===== config.mk =====
export PLATFORM = asap7
export DESIGN_NAME = change_dispenser
export DESIGN_NICKNAME = d
export VERILOG_FILES = /design/src/rtl/vend_pkg.sv /design/src/rtl/coin_select.sv /design/src/rtl/change_dispenser.sv
export SDC_FILE = /design/constraint.sdc
export NUM_CORES = 1
export LEC_CHECK = 0
export ABC_CLOCK_PERIOD_IN_PS = 310
export BUFFER_PORTS_ARGS = -buffer_cell BUFx2_ASAP7_75t_R
export CORE_ASPECT_RATIO = 0.8
export CORE_UTILIZATION = 53
export CORNER = BC
export DETAILED_ROUTE_END_ITERATION = 8
export PLACE_DENSITY_LB_ADDON = 0.1
export REMOVE_ABC_BUFFERS = 1
export SETUP_SLACK_MARGIN = 50.0
export SLEW_MARGIN = 20
export SYNTH_ARGS = -nofsm -noshare
export SYNTH_HDL_FRONTEND = slang
export SYNTH_SLANG_ARGS = --single-unit
export TNS_END_PERCENT = 20

===== constraint.sdc =====
# times in ps, capacitances in fF
create_clock -name clk -period 310 [get_ports clk]
set_input_delay 31 -clock clk [delete_from_list [all_inputs] [get_ports clk]]
set_output_delay 31 -clock clk [all_outputs]
set_load 1 [all_outputs]

===== src/rtl/vend_pkg.sv =====
// Shared definitions for the vending-machine controller and its change dispenser:
// dispenser state encoding, coin codes/values and controller prices.
package vend_pkg;

    typedef enum logic [2:0] {
        StIdle,
        StSel,
        StIssue,
        StDone,
        StFault
    } disp_state_t;

    localparam logic [1:0] COIN_5 = 2'b10;
    localparam logic [1:0] COIN_2 = 2'b01;
    localparam logic [1:0] COIN_1 = 2'b00;

    localparam int unsigned COIN_5_VAL = 5;
    localparam int unsigned COIN_2_VAL = 2;
    localparam int unsigned COIN_1_VAL = 1;

    localparam int unsigned PRICE_0 = 7;
    localparam int unsigned PRICE_1 = 5;
    localparam int unsigned PRICE_2 = 2;
    localparam int unsigned PRICE_3 = 10;

    function automatic int unsigned coin_value(input logic [1:0] code);
        case (code)
            COIN_5:  return COIN_5_VAL;
            COIN_2:  return COIN_2_VAL;
            COIN_1:  return COIN_1_VAL;
            default: return 0;
        endcase
    endfunction

endpackage


===== src/rtl/coin_select.sv =====
// Greedy coin picker: largest coin not exceeding the amount owed whose tube is not empty.
module coin_select
    import vend_pkg::*;
#(
    parameter int unsigned AMT_W = 4
) (
    input  logic [AMT_W-1:0] remaining,
    input  logic [2:0]       tube_empty,
    output logic             sel_valid,
    output logic [1:0]       sel_type,
    output logic [AMT_W-1:0] sel_value
);

    always_comb begin
        sel_valid = 1'b1;
        sel_type  = COIN_1;
        sel_value = AMT_W'(COIN_1_VAL);
        if (remaining >= AMT_W'(COIN_5_VAL) && !tube_empty[2]) begin
            sel_type  = COIN_5;
            sel_value = AMT_W'(COIN_5_VAL);
        end else if (remaining >= AMT_W'(COIN_2_VAL) && !tube_empty[1]) begin
            sel_type  = COIN_2;
            sel_value = AMT_W'(COIN_2_VAL);
        end else if (tube_empty[0]) begin
            sel_valid = 1'b0;
        end
    end

endmodule


===== src/rtl/change_dispenser.sv =====
// Pays out captured change one coin at a time over a valid/ready handshake.
// Per-type coin tallies are built only when CHANGE_DISP_TALLY_EN is defined.
module change_dispenser
    import vend_pkg::*;
#(
    parameter int unsigned AMT_W = 4
) (
    input  logic             clk,
    input  logic             clr,
    input  logic             vend_done,
    input  logic [AMT_W-1:0] change_in,
    input  logic [2:0]       tube_empty,
    input  logic             coin_ready,
    output logic             coin_valid,
    output logic [1:0]       coin_type,
    output logic             busy,
    output logic             done,
    output logic             fault,
    output logic [AMT_W-1:0] remaining,
    output logic [AMT_W-1:0] cnt5,
    output logic [AMT_W-1:0] cnt2,
    output logic [AMT_W-1:0] cnt1
);

    disp_state_t      state;
    logic             vend_q;
    logic             vend_armed;
    logic [AMT_W-1:0] issue_value;
    logic             sel_valid;
    logic [1:0]       sel_type;
    logic [AMT_W-1:0] sel_value;
    logic             start;
    logic             handshake;

    coin_select #(
        .AMT_W(AMT_W)
    ) u_coin_select (
        .remaining (remaining),
        .tube_empty(tube_empty),
        .sel_valid (sel_valid),
        .sel_type  (sel_type),
        .sel_value (sel_value)
    );

    // vend_armed blocks a start from a vend_done level that was already high across clr.
    assign start     = (state == StIdle) && vend_done && !vend_q && vend_armed;
    assign handshake = coin_valid && coin_ready;

    always_ff @(posedge clk) begin
        if (clr) begin
            state       <= StIdle;
            vend_q      <= 1'b0;
            vend_armed  <= ~vend_done;
            coin_valid  <= 1'b0;
            coin_type   <= COIN_1;
            remaining   <= '0;
            issue_value <= '0;
        end else begin
            vend_q <= vend_done;
            if (!vend_done) begin
                vend_armed <= 1'b1;
            end
            case (state)
                StIdle: begin
                    if (start) begin
                        remaining <= change_in;
                        state     <= StSel;
                    end
                end
                StSel: begin
                    if (remaining == '0) begin
                        state <= StDone;
                    end else if (sel_valid) begin
                        coin_type   <= sel_type;
                        issue_value <= sel_value;
                        coin_valid  <= 1'b1;
                        state       <= StIssue;
                    end else begin
                        state <= StFault;
                    end
                end
                StIssue: begin
                    if (handshake) begin
                        remaining  <= remaining - issue_value;
                        coin_valid <= 1'b0;
                        state      <= StSel;
                    end
                end
                StDone: begin
                    state <= StIdle;
                end
                StFault: begin
                    coin_valid <= 1'b0;
                end
                default: begin
                    state      <= StIdle;
                    coin_valid <= 1'b0;
                end
            endcase
        end
    end

    assign busy  = (state == StSel) || (state == StIssue) || (state == StDone);
    assign done  = (state == StDone);
    assign fault = (state == StFault);

`ifdef CHANGE_DISP_TALLY_EN
    always_ff @(posedge clk) begin
        if (clr || start) begin
            cnt5 <= '0;
            cnt2 <= '0;
            cnt1 <= '0;
        end else if (state == StIssue && handshake) begin
            case (coin_type)
                COIN_5:  if (cnt5 != '1) cnt5 <= cnt5 + AMT_W'(1);
                COIN_2:  if (cnt2 != '1) cnt2 <= cnt2 + AMT_W'(1);
                default: if (cnt1 != '1) cnt1 <= cnt1 + AMT_W'(1);
            endcase
        end
    end
`else
    assign cnt5 = '0;
    assign cnt2 = '0;
    assign cnt1 = '0;
`endif

endmodule


==> key figures, run 1 <==
Placement
  – Final HPWL DP: roughly 180 µm
  – Place WS: around 110 ps
  – I/O Buffers: 20
  – Final Wtd Congestion: about 0.5
  – Inst Count DP: 150

Cells and area
  – Share of cells above drive strength 1: between 30% and 40%
  – # fillers: ~130
  – Final std cells w/o fill: 154
  – Final #Nets: ~140
  – Register Area: approximately 3.8 µm²
  – Ant diodes: 0
  – Multi-input logic area: about 6.1 µm²
  – Area added between synthesis and finish: 17.2%

Clock tree
  – Post-CTS Hold Buffers: 0
  – Clock tree buffer depth: 2
  – Clock Pin Slew Worst Setup and Hold Paths: approximately 18 ps
  – H-tree Lvls: 1
  – CTS tree: done
  – Clk root buf: BUFx2
  – Clock latency on the worst-skew pair: approximately 31 ps
  – Post-CTS setup buffers: 0
  – Total CTS buffers: 3
  – Gates resized, CTS repair: 0
  – Clk sinks: 13

Setup path
  – Crit Path Max Fanout: 4
  – Reg-to-reg setup timing slack: about 110 ps
  – Crit path kind: flop to flop
  – CP Capture Type: flop
  – CP Launch Type: flop
  – Cell Chain, Critical Path: INVx1 > NOR2x1 > FAx1 > INVx1 > FAx1 > AND2x2 > AO21x1 > OA211x2
  – CP max stage delay: about 48 ps
  – Slowest cell on crit path: DFFHQNx1
  – CP arrival: 228 ps
  – CP required: around 340 ps

Synthesis
  – Synthesized instance count: around 100
  – Sequential area share after synthesis: about 32%
  – Mapped cell area: between 10 and 15 µm²
  – Synth warn: 1
  – Synth Register Bits: 13
  – Synth Area per Inst: about 0.11 µm²
  – Synth unique cells: 22

Floorplanning
  – I/O pin cnt: 33
  – Die W: ~7.3 µm
  – Die area: approximately 45 µm²
  – Core ar.: approximately 21 µm²
  – Starting Density: 55.8%
  – Die Span Y: a little over 6 µm
  – Placement Rows: 15

Drt
  – Routed len/inst: between 1 and 1.5 µm
  – Total wire length: 219 µm
  – Drt first pass iters: 2
  – Post-DR vias/cell: approximately 5.7
  – DRC errors left: 0
  – Drt initial violations: 16
  – Final ANT Viol Nets: 0
  – Via count: just under 900

Job
  – Max Cap Violations: 0

Timing
  – Worst setup margin: about 110 ps
  – Fin. Hold Viols: 0
  – Worst Tran Pin Value: roughly 43 ps
  – Max Clk Rate: between 5000 and 6000 MHz
  – Slew HR: between 80 and 90%
  – Hold slack: around 4.2 ps
  – RSZ-0062 raised after global routing: no
  – Fin Clk Skew: 1.97 ps
  – Setup Viol. Count Final: 0
  – Tcrit/Tclk final: between 60% and 70%
  – Final Max Slew Viols: 0
  – Post-route minimum period: between 150 and 200 ps
  – Setup_tns: 0 ps

Power
  – Pwr Total: around 0.16 mW
  – PD cells: approximately 12000 nW/µm²
  – Static leakage: 7.65 nW
  – VDD IR max: 4.82 mV

Global route
  – Global route overflow: 0
  – Vias in the first global route: roughly 840
  – Largest net degree at the start of global routing: 10
  – First-pass GRT wire length: 360 µm
  – Tot GR Track Use: under 10%

Min path
  – Hold crit path type: primary input to flop

Status
  – Status: complete, no violations
-- cell usage after synthesis, drive strengths merged --
library cell,count,area [µm²]
AND2,6,0.525
AND3,6,0.525
AO21,12,1.06
AO22,1,0.146
AO32,1,0.117
AOI21,2,0.233
AOI211,2,0.350
AOI221,1,0.204
BUF,15,1.09
DFFHQN,13,3.79
FA,2,0.408
INV,15,0.671
NAND2,6,0.525
NOR2,6,0.525
OA21,3,0.306
OA211,3,0.350
OAI21,2,0.233
OR2,2,0.175
OR3,5,0.437
TIELO,1,0.0437
-- path summary, 6_finish.rpt --
path | start | to | cells after the start
max | remaining[0] | remaining[2] | 8
min | vend_done | vend_armed | 2
max reg2reg | remaining[0] | remaining[2] | 8
min reg2reg | vend_armed | vend_armed | 1
-- cells by family after synthesis --
group | count (synthesis) | synth area share, %
buffers and inverters | 30 | 15.0
AOI/OAI and AO/OA | 27 | 25.6
adders and majority gates | 2 | 3.48
and+or+nand+nor | 31 | 23.1
DFF | 13 | 32.3
other | 1 | 0.373
-- through the flow --
stage                     cell area (µm²)  utilization (%)
final                                13.7             65.4
after floorplan                      11.1                -
after global routing                 13.7             65.4
after global placement               13.4             64.0
after detailed placement             13.4             64.0
after CTS                            13.7             65.4
-- state kept, by name (all words and copies together) (netlist names) --
| name | flops |
|---|---|
| state | 3 |
| vend_q | 1 |
| coin_valid | 1 |
| issue_value | 2 |
| coin_type | 1 |
| vend_armed | 1 |
| remaining | 4 |
-- layout by cell type, fill, tap and decap left out, types with 3 or more instances in the layout --
| cell | count |
|---|---|
| BUFx2 | 24 |
| INVx1 | 14 |
| DFFHQNx1 | 13 |
| TIELOx1 | 12 |
| AO21x1 | 11 |
| NOR2x1 | 6 |
| AND3x1 | 6 |
| NAND2x1 | 6 |
| AND2x2 | 6 |
| OR3x1 | 5 |
| OA21x2 | 3 |
| OA211x2 | 3 |
-- worst max-delay path: cells and delay by family (launching register included) --
family                     cells  cell delay, ps
AOI/OAI and AO/OA              2              36
buffers and inverters          2              27
DFF                            1              48
adders and majority gates      2              52
and+or+nand+nor                2              33
-- area by class of cell --
| class | instances | share of cell area, % |
|---|---|---|
| multi-input cells | 60 | 44.6 |
| flip-flops and latches | 13 | 27.6 |
| repair buffers | 20 | 10.6 |
| well taps | 30 | 6.37 |
| inverters | 15 | 4.88 |
| tie cells | 12 | 3.82 |
| clock buffers | 4 | 2.12 |
-- layer usage --
layer | global-route usage, % | wire, µm | share of wire [%]
M2 | 14.6 | 80 | 37
M3 | 11.1 | 87 | 40
M4 | 4.78 | 38 | 17
M5 | 2.84 | 11 | 5.0
M6 | 0 | 0 | 0
M7 | 0 | 0 | 0
-- where the power goes --
group          total [mW]  internal (mW)  switching (mW)
Sequential         0.0767         0.0700         0.00668
Combinational      0.0454         0.0215          0.0239
Clock              0.0386         0.0172          0.0215
Total               0.161          0.109          0.0520
Power figures use the tool's default switching activity.
==> inputs of run 2 (changes only) <==
Settings changed: ABC_CLOCK_PERIOD_IN_PS 310 to 170, CORE_UTILIZATION 53 to 45.
Clock period 310 ps to 170 ps, I/O delays scaled along.
==> run 2 against run 1 <==
  * The flow now finishes with violations (negative setup slack)
  * Clock skew rose by 0.95 ps
  * Combinational power increased to 2.6 times the previous value
  * Worst hold slack worse by 3.4 ps
  * Flip-flop and latch count unchanged
  * Power grew 120%
  * Critical path type unchanged
  * Largest cell class unchanged
  * Highest routed layer unchanged
==> key figures, run 2 (synthesized netlist as in run 1, its figures left out) <==
Placement
  – I/O Buffers: 20 (unchanged)
  – Inst Count DP: 163 (was 150)
  – Final HPWL DP: 198 µm (was 183 µm)
  – Final Wtd Congestion: 0.498 (was 0.504)
  – Post-DP Area: 14.5 µm² (was 13.4 µm²)

Setup path
  – CP Capture Type: flop (unchanged)
  – Reg2Reg Depth: 8 (unchanged)
  – CP Launch Type: flop (unchanged)
  – Crit Path Max Fanout: 2 (was 4)
  – Worst flop-to-flop path endpoint: remaining[2] (unchanged)
  – Setup crit end: remaining[2] (unchanged)
  – R2r startpoint: remaining[0] (unchanged)
  – Reg-to-reg setup timing slack: -15 ps (was 114 ps)
  – CP required: 204 ps (was 342 ps)
  – Crit path kind: flop to flop (unchanged)
  – CP arrival: 219 ps (was 228 ps)
  – Critical Path Start: remaining[0] (unchanged)

Clock tree
  – Clock Pin Slew Worst Setup and Hold Paths: 20 ps (was 18 ps)
  – Clk sinks: 13 (unchanged)
  – Clock tree buffer depth: 2 (unchanged)
  – Clk root buf: BUFx2 (unchanged)
  – CTS tree: done (unchanged)
  – Clock latency on the worst-skew pair: 32 ps (was 31 ps)
  – H-tree Lvls: 1 (unchanged)
  – Total CTS buffers: 3 (unchanged)

Cells and area
  – Max FFs per register: 4 (unchanged)
  – Reg with most FFs: remaining (unchanged)
  – Final std cells w/o fill: 173 (was 154)
  – Most common cell after layout, fill and taps aside: BUFx3 (was BUFx2)
  – Final #Nets: 155 (was 138)
  – Area added between synthesis and finish: 36.3% (was 17.2%)
  – Final Util: 65.2% (was 65.4%)
  – Share of cells above drive strength 1: 48.2% (was 33.1%)
  – Largest regs: remaining: 4 flops, state: 3 flops, issue_value: 2 flops (unchanged)
  – # fillers: 151 (was 129)
  – Final instance area: 16.0 µm² (was 13.7 µm²)
  – Ant diodes: 0 (unchanged)
  – Commonest cells after routing, fill and taps aside: BUFx3 (21), BUFx2 (16), TIELOx1 (12) (was BUFx2 (24), INVx1 (14), DFFHQNx1 (13))

Drt
  – DRC errors left: 0 (unchanged)
  – Final ANT Viol Nets: 0 (unchanged)
  – Via count: 976 (was 881)
  – Drt first pass iters: 2 (unchanged)
  – Drt initial violations: 8 (was 16)
  – Total wire length: 250 µm (was 219 µm)
  – Post-DR vias/cell: 5.64 (was 5.72)
  – Routed len/inst: 1.45 µm (was 1.42 µm)

Floorplanning
  – Starting Density: 47.9% (was 55.8%)
  – I/O pin cnt: 33 (unchanged)
  – Die W: 7.71 µm (was 7.26 µm)
  – Placement Rows: 16 (was 15)
  – Core ar.: 24.5 µm² (was 21.0 µm²)
  – Die area: 50.6 µm² (was 45.0 µm²)
  – Die Span Y: 6.57 µm (was 6.21 µm)

Timing
  – Setup Viol. Count Final: 4 (was 0)
  – Fin. Hold Viols: 0 (unchanged)
  – Fin Clk Skew: 2.91 ps (was 1.97 ps)
  – Tcrit/Tclk final: 109% (was 63.2%)
  – Worst setup margin: -14.8 ps (was 114 ps)
  – RSZ-0062 raised after global routing: yes (was no)
  – Slew HR: 87.8% (was 86.5%)
  – Final Max Slew Viols: 0 (unchanged)
  – Max Clk Rate: 5410 MHz (was 5100 MHz)
  – Post-route minimum period: 185 ps (was 196 ps)
  – Hold slack: 0.767 ps (was 4.17 ps)
  – Worst Tran Pin Value: 39.1 ps (was 43.3 ps)

Global route
  – Vias in the first global route: 924 (was 843)
  – Tot GR Track Use: 6.28% (was 6.69%)
  – First-pass GRT wire length: 399 µm (was 360 µm)
  – Global route overflow: 0 (unchanged)
  – Largest net degree at the start of global routing: 10 (unchanged)

Power
  – Static leakage: 10.6 nW (was 7.65 nW)
  – PD cells: 22500 nW/µm² (was 11700 nW/µm²)
  – VDD IR max: 18.0 mV (was 4.82 mV)

Status
  – Status: finished with violations (was complete, no violations)
  – Violated checks: negative setup slack

Min path
  – Worst Hold Depth: 3 (was 2)
  – Hold crit path type: primary input to flop (unchanged)

Job
  – Max Cap Violations: 0 (unchanged)
==> run 2: cell types whose count changed in the layout (fill, tap and decap cells not counted), sizes merged <==
cell	change
BUF	+17
==> run 2: critical path, stage by stage (launching register included) <==
cell and delay [ps]:
DFFHQNx1 41, INVx1 13, NOR2x1 14, FAx1 18, INVx1 12, FAx1 33, AND2x2 19, AO21x1 15
OA211x2 21
==> run 2: how the worst min path moves through the flow <==
stage,from,endpoint
final,vend_done,vend_armed
after global routing,vend_done,vend_armed
after CTS,vend_done,vend_armed
after detailed placement,vend_done,vend_armed
after global placement,vend_done,vend_armed
after floorplan,vend_done,vend_armed
==> run 2: final cells by class <==
class | count | area [µm²] | area share [%]
multi-input combinational | 60 | 6.24 | 39.1
clock buffer | 4 | 0.452 | 2.83
tap | 32 | 0.933 | 5.84
inverter | 15 | 0.787 | 4.93
timing repair buffer | 37 | 3.22 | 20.2
sequential | 13 | 3.82 | 23.9
tie | 12 | 0.525 | 3.28
==> run 2: stage by stage <==
step,power [mW],TNS (ps),setup slack [ps]
6_report,0.359,-28.5,-14.8
5_1_grt,0.369,-57.1,-21.0
4_1_cts,0.350,-17.0,-14.5
3_5_place_dp,0.243,-24.3,-20.7
3_3_place_gp,0.242,-23.2,-14.9
2_1_floorplan,0.205,-29.5,-26.0
==> run 2: repair_timing <==
action / 4_1_cts / 5_1_grt
hold buffers: 1 / 0
pin swaps: 8 / 11
setup buffers: 1 / 4
hold endpoints to repair: 2 / 0
setup endpoints to repair: 19 / 21
resized for setup: 14 / 10
==> run 2: where the power goes <==
group / internal, mW / switching (mW) / leakage, nW
Combinational: 0.0622 / 0.0545 / 8.08
Clock: 0.0633 / 0.0421 / 0.359
Sequential: 0.128 / 0.00906 / 2.19
==> run 2: metal layers <==
metal  vias up  wire (µm)  global-route usage [%]
M1         386          -                       -
M2         502         98                    14.1
M3          74        109                    10.9
M4          14         34                    4.61
M5           0          8                    1.37
M6           0          0                       0
M7           -          0                       0
==> inputs of run 3 (changes only) <==
Settings changed: ABC_AREA set to 1, CORE_UTILIZATION 45 to 47.
==> run 3 against run 2 <==
  * The run still ends with negative setup slack unresolved
  * Clock skew down 0.87 ps
  * Highest routed layer unchanged
  * Power up 63%
  * Largest power group is now combinational logic
  * Sequential share of layout area down 4.3 points
==> key figures, run 3 <==
Drt
  – Drt first pass iters: 2 (unchanged)
  – DRC errors left: 0 (unchanged)
  – Drt initial violations: 1 (was 8)
  – Routed len/inst: 1.33 µm (was 1.45 µm)
  – Post-DR vias/cell: 5.20 (was 5.64)
  – Final ANT Viol Nets: 0 (unchanged)
  – Via count: 1029 (was 976)
  – Total wire length: 264 µm (was 250 µm)

Setup path
  – CP arrival: 214 ps (was 219 ps)
  – Crit path kind: flop to flop (unchanged)
  – Cell Chain, Critical Path: INVx1 > NOR2x1 > FAx1 > INVx1 > FAx1 > XOR2x2 > AND2x2 > AO21x1 > NAND2x1 > AOI21x1 (was INVx1 > NOR2x1 > FAx1 > INVx1 > FAx1 > AND2x2 > AO21x1 > OA211x2)
  – CP Capture Type: flop (unchanged)
  – Slowest cell on crit path: DFFHQNx1 (unchanged)
  – CP max stage delay: 40 ps (was 41 ps)
  – Crit Path Max Fanout: 2 (unchanged)
  – CP Launch Type: flop (unchanged)
  – CP required: 193 ps (was 204 ps)

Min path
  – Hold crit path type: primary input to flop (unchanged)

Cells and area
  – Share of cells above drive strength 1: 50.6% (was 48.2%)
  – Largest regs: remaining: 4 flops, state: 3 flops, issue_value: 2 flops (unchanged)
  – Final #Nets: 178 (was 155)
  – Area added between synthesis and finish: 38.8% (was 36.3%)
  – Commonest cells after routing, fill and taps aside: BUFx3 (20), BUFx2 (14), INVx1 (12), TIELOx1 (12) (was BUFx3 (21), BUFx2 (16), TIELOx1 (12))
  – Reg with most FFs: remaining (unchanged)
  – Max FFs per register: 4 (unchanged)
  – Ant diodes: 0 (unchanged)
  – Most common cell after layout, fill and taps aside: BUFx3 (unchanged)

Synthesis
  – Asr flop ratio synth: 0% (unchanged)
  – Synth Register Bits: 13 (unchanged)
  – Synthesized instance count: 122 (was 104)
  – Post-synth top flop: DFFHQNx1 (unchanged)
  – Synth Area per Inst: 0.115 µm² (was 0.113 µm²)
  – Sequential area share after synthesis: 27.1% (was 32.3%)
  – Compound-gate portion of the synthesized area: 22.9% (was 25.6%)
  – Largest family of logic cells by synthesized area: simple AND/OR/NAND/NOR gates (was compound AO/OA/AOI/OAI gates)
  – Synth warn: 1 (unchanged)
  – Mapped cell area: 14.0 µm² (was 11.7 µm²)
  – Synth cell count leaders: INVx1 (17), BUFx2 (15), DFFHQNx1 (13) (was BUFx2 (15), INVx1 (14), DFFHQNx1 (13))
  – Synth unique cells: 24 (was 22)
  – Synth top area share: 27.1% (was 32.3%)
  – Adder and majority gate portion of the synthesized area: 2.91% (was 3.48%)
  – Xor and xnor area share after synthesis: 2.29% (was 0%)
  – Simple-gate share of the synthesized area: 27.3% (was 23.1%)
  – Most numerous cell in the Yosys netlist: INVx1 (was BUFx2)
  – Area leader, netlist: DFFHQNx1 (unchanged)
  – Area contributors post-synth: DFFHQNx1 (27%), OAI21x1 (8.3%), BUFx2 (7.8%), AOI21x1 (7.5%), NAND2x2 (6.2%) (was DFFHQNx1 (32%), BUFx2 (9.3%), AO21x1 (8.2%), INVx1 (5.2%), AND2x2 (4.5%))

Status
  – Violated checks: negative setup slack (unchanged)
  – Status: finished with violations (unchanged)

Power
  – VDD IR max: 6.50 mV (was 18.0 mV)
  – Static leakage: 13.6 nW (was 10.6 nW)
  – Pwr Total: 0.586 mW (was 0.359 mW)
  – PD cells: 30100 nW/µm² (was 22500 nW/µm²)

Floorplanning
  – Die area: 55.8 µm² (was 50.6 µm²)
  – Die W: 8.10 µm (was 7.71 µm)
  – Placement Rows: 17 (was 16)
  – I/O pin cnt: 33 (unchanged)
  – Die Span Y: 6.88 µm (was 6.57 µm)
  – Starting Density: 50.5% (was 47.9%)
  – Core ar.: 27.8 µm² (was 24.5 µm²)

Timing
  – Slew HR: 81.3% (was 87.8%)
  – RSZ-0062 raised after global routing: yes (unchanged)
  – Setup_tns: -27.1 ps (was -28.5 ps)
  – Fin Clk Skew: 2.05 ps (was 2.91 ps)
  – Fin. Hold Viols: 0 (unchanged)
  – Worst setup margin: -21.1 ps (was -14.8 ps)
  – Final Max Slew Viols: 0 (unchanged)
  – Tcrit/Tclk final: 112% (was 109%)
  – Max Clk Rate: 5230 MHz (was 5410 MHz)
  – Post-route minimum period: 191 ps (was 185 ps)
  – Setup Viol. Count Final: 2 (was 4)
  – Worst Tran Pin Value: 59.9 ps (was 39.1 ps)

Placement
  – I/O Buffers: 20 (unchanged)
  – Final Wtd Congestion: 0.481 (was 0.498)
  – Final HPWL DP: 220 µm (was 198 µm)

Global route
  – Global route overflow: 0 (unchanged)
  – Vias in the first global route: 1075 (was 924)
  – Largest net degree at the start of global routing: 11 (was 10)
  – First-pass GRT wire length: 445 µm (was 399 µm)
  – Tot GR Track Use: 6.24% (was 6.28%)

Clock tree
  – CTS tree: done (unchanged)
  – Clk sinks: 13 (unchanged)
  – Clock tree buffer depth: 2 (unchanged)
  – Clock latency on the worst-skew pair: 32 ps (about the same)
  – Total CTS buffers: 3 (unchanged)
  – H-tree Lvls: 1 (unchanged)
  – Clock Pin Slew Worst Setup and Hold Paths: 20 ps (about the same)
  – Clk root buf: BUFx2 (unchanged)

Job
  – Max Cap Violations: 0 (unchanged)
-- run 3: cell count changes in the layout (fill, tap and decap cells not counted), moves of 5 or more --
| cell | delta |
|---|---|
| AOI21x1 | +7 |
| NAND2x2 | +6 |
| BUFx6f | +8 |
| NOR2x2 | +7 |
| OAI21x1 | +8 |
| INVx1 | +5 |
| OR3x1 | -5 |
-- run 3: routing by layer --
metal	wire length [µm]	global-route usage (%)	vias to the layer above
M7	0	0	-
M6	0	0	0
M5	11	2.23	0
M4	25	3.15	18
M3	124	12.1	57
M2	102	13.0	528
M1	-	-	426
-- run 3: what timing repair did --
item,4_1_cts,5_1_grt
setup endpoints to repair,21,21
pin swaps,19,10
hold buffers,1,0
setup buffers,5,3
gates resized for setup,31,2
hold endpoints to repair,1,0
-- run 3: worst paths after layout --
kind	start	to	slack, ps	cells past startpoint
max	remaining[0]	remaining[3]	-21	10
min reg2reg	issue_value[2]	issue_value[2]	44	1
max reg2reg	remaining[0]	remaining[3]	-21	10
min	clr	issue_value[0]	4	2
-- run 3: critical path: cells and delay by family, from the launching register on --
kind / cells / cell delay, ps
flip-flops: 1 / 40
adder cells (fa/ha/maj): 2 / 35
AND/OR/NAND/NOR: 3 / 32
XOR/XNOR: 1 / 28
buffers and inverters: 2 / 25
AO/OA/AOI/OAI: 2 / 21
-- run 3: logic make-up after synthesis --
group,count (synthesis)
flops,13
fa+ha+maj,2
xor+xnor,2
other cells,1
buf+inv,40
compound gates,29
simple gates,35
-- run 3: area by class of cell --
cell class                      count  area [µm²]
Clock buffer                        4       0.452
Fill cell                         141        8.31
Inverter                           25        1.44
Multi-Input combinational cell     68        8.06
Sequential cell                    13        3.82
Tap cell                           34       0.991
Tie cell                           12       0.525
Timing Repair Buffer               42        4.16
-- run 3: power breakdown --
part           switching, mW  internal (mW)  total (mW)
registers             0.0179          0.142       0.160
logic                  0.166          0.154       0.320
clock network         0.0417         0.0633       0.105
-- run 3: stage by stage --
step                      hold slack (ps)  area [µm²]  util, %  cells  setup slack, ps
after global routing                 3.37        19.4     70.1    198            -26.8
final                                3.79        19.4     70.1    198            -21.1
after detailed placement             33.4        17.1     61.6    185            -23.9
after global placement               33.1        17.1     61.6    185            -20.4
after floorplan                      11.7        13.4        -    118            -40.4
after CTS                            3.76        19.1     68.9    195            -22.9
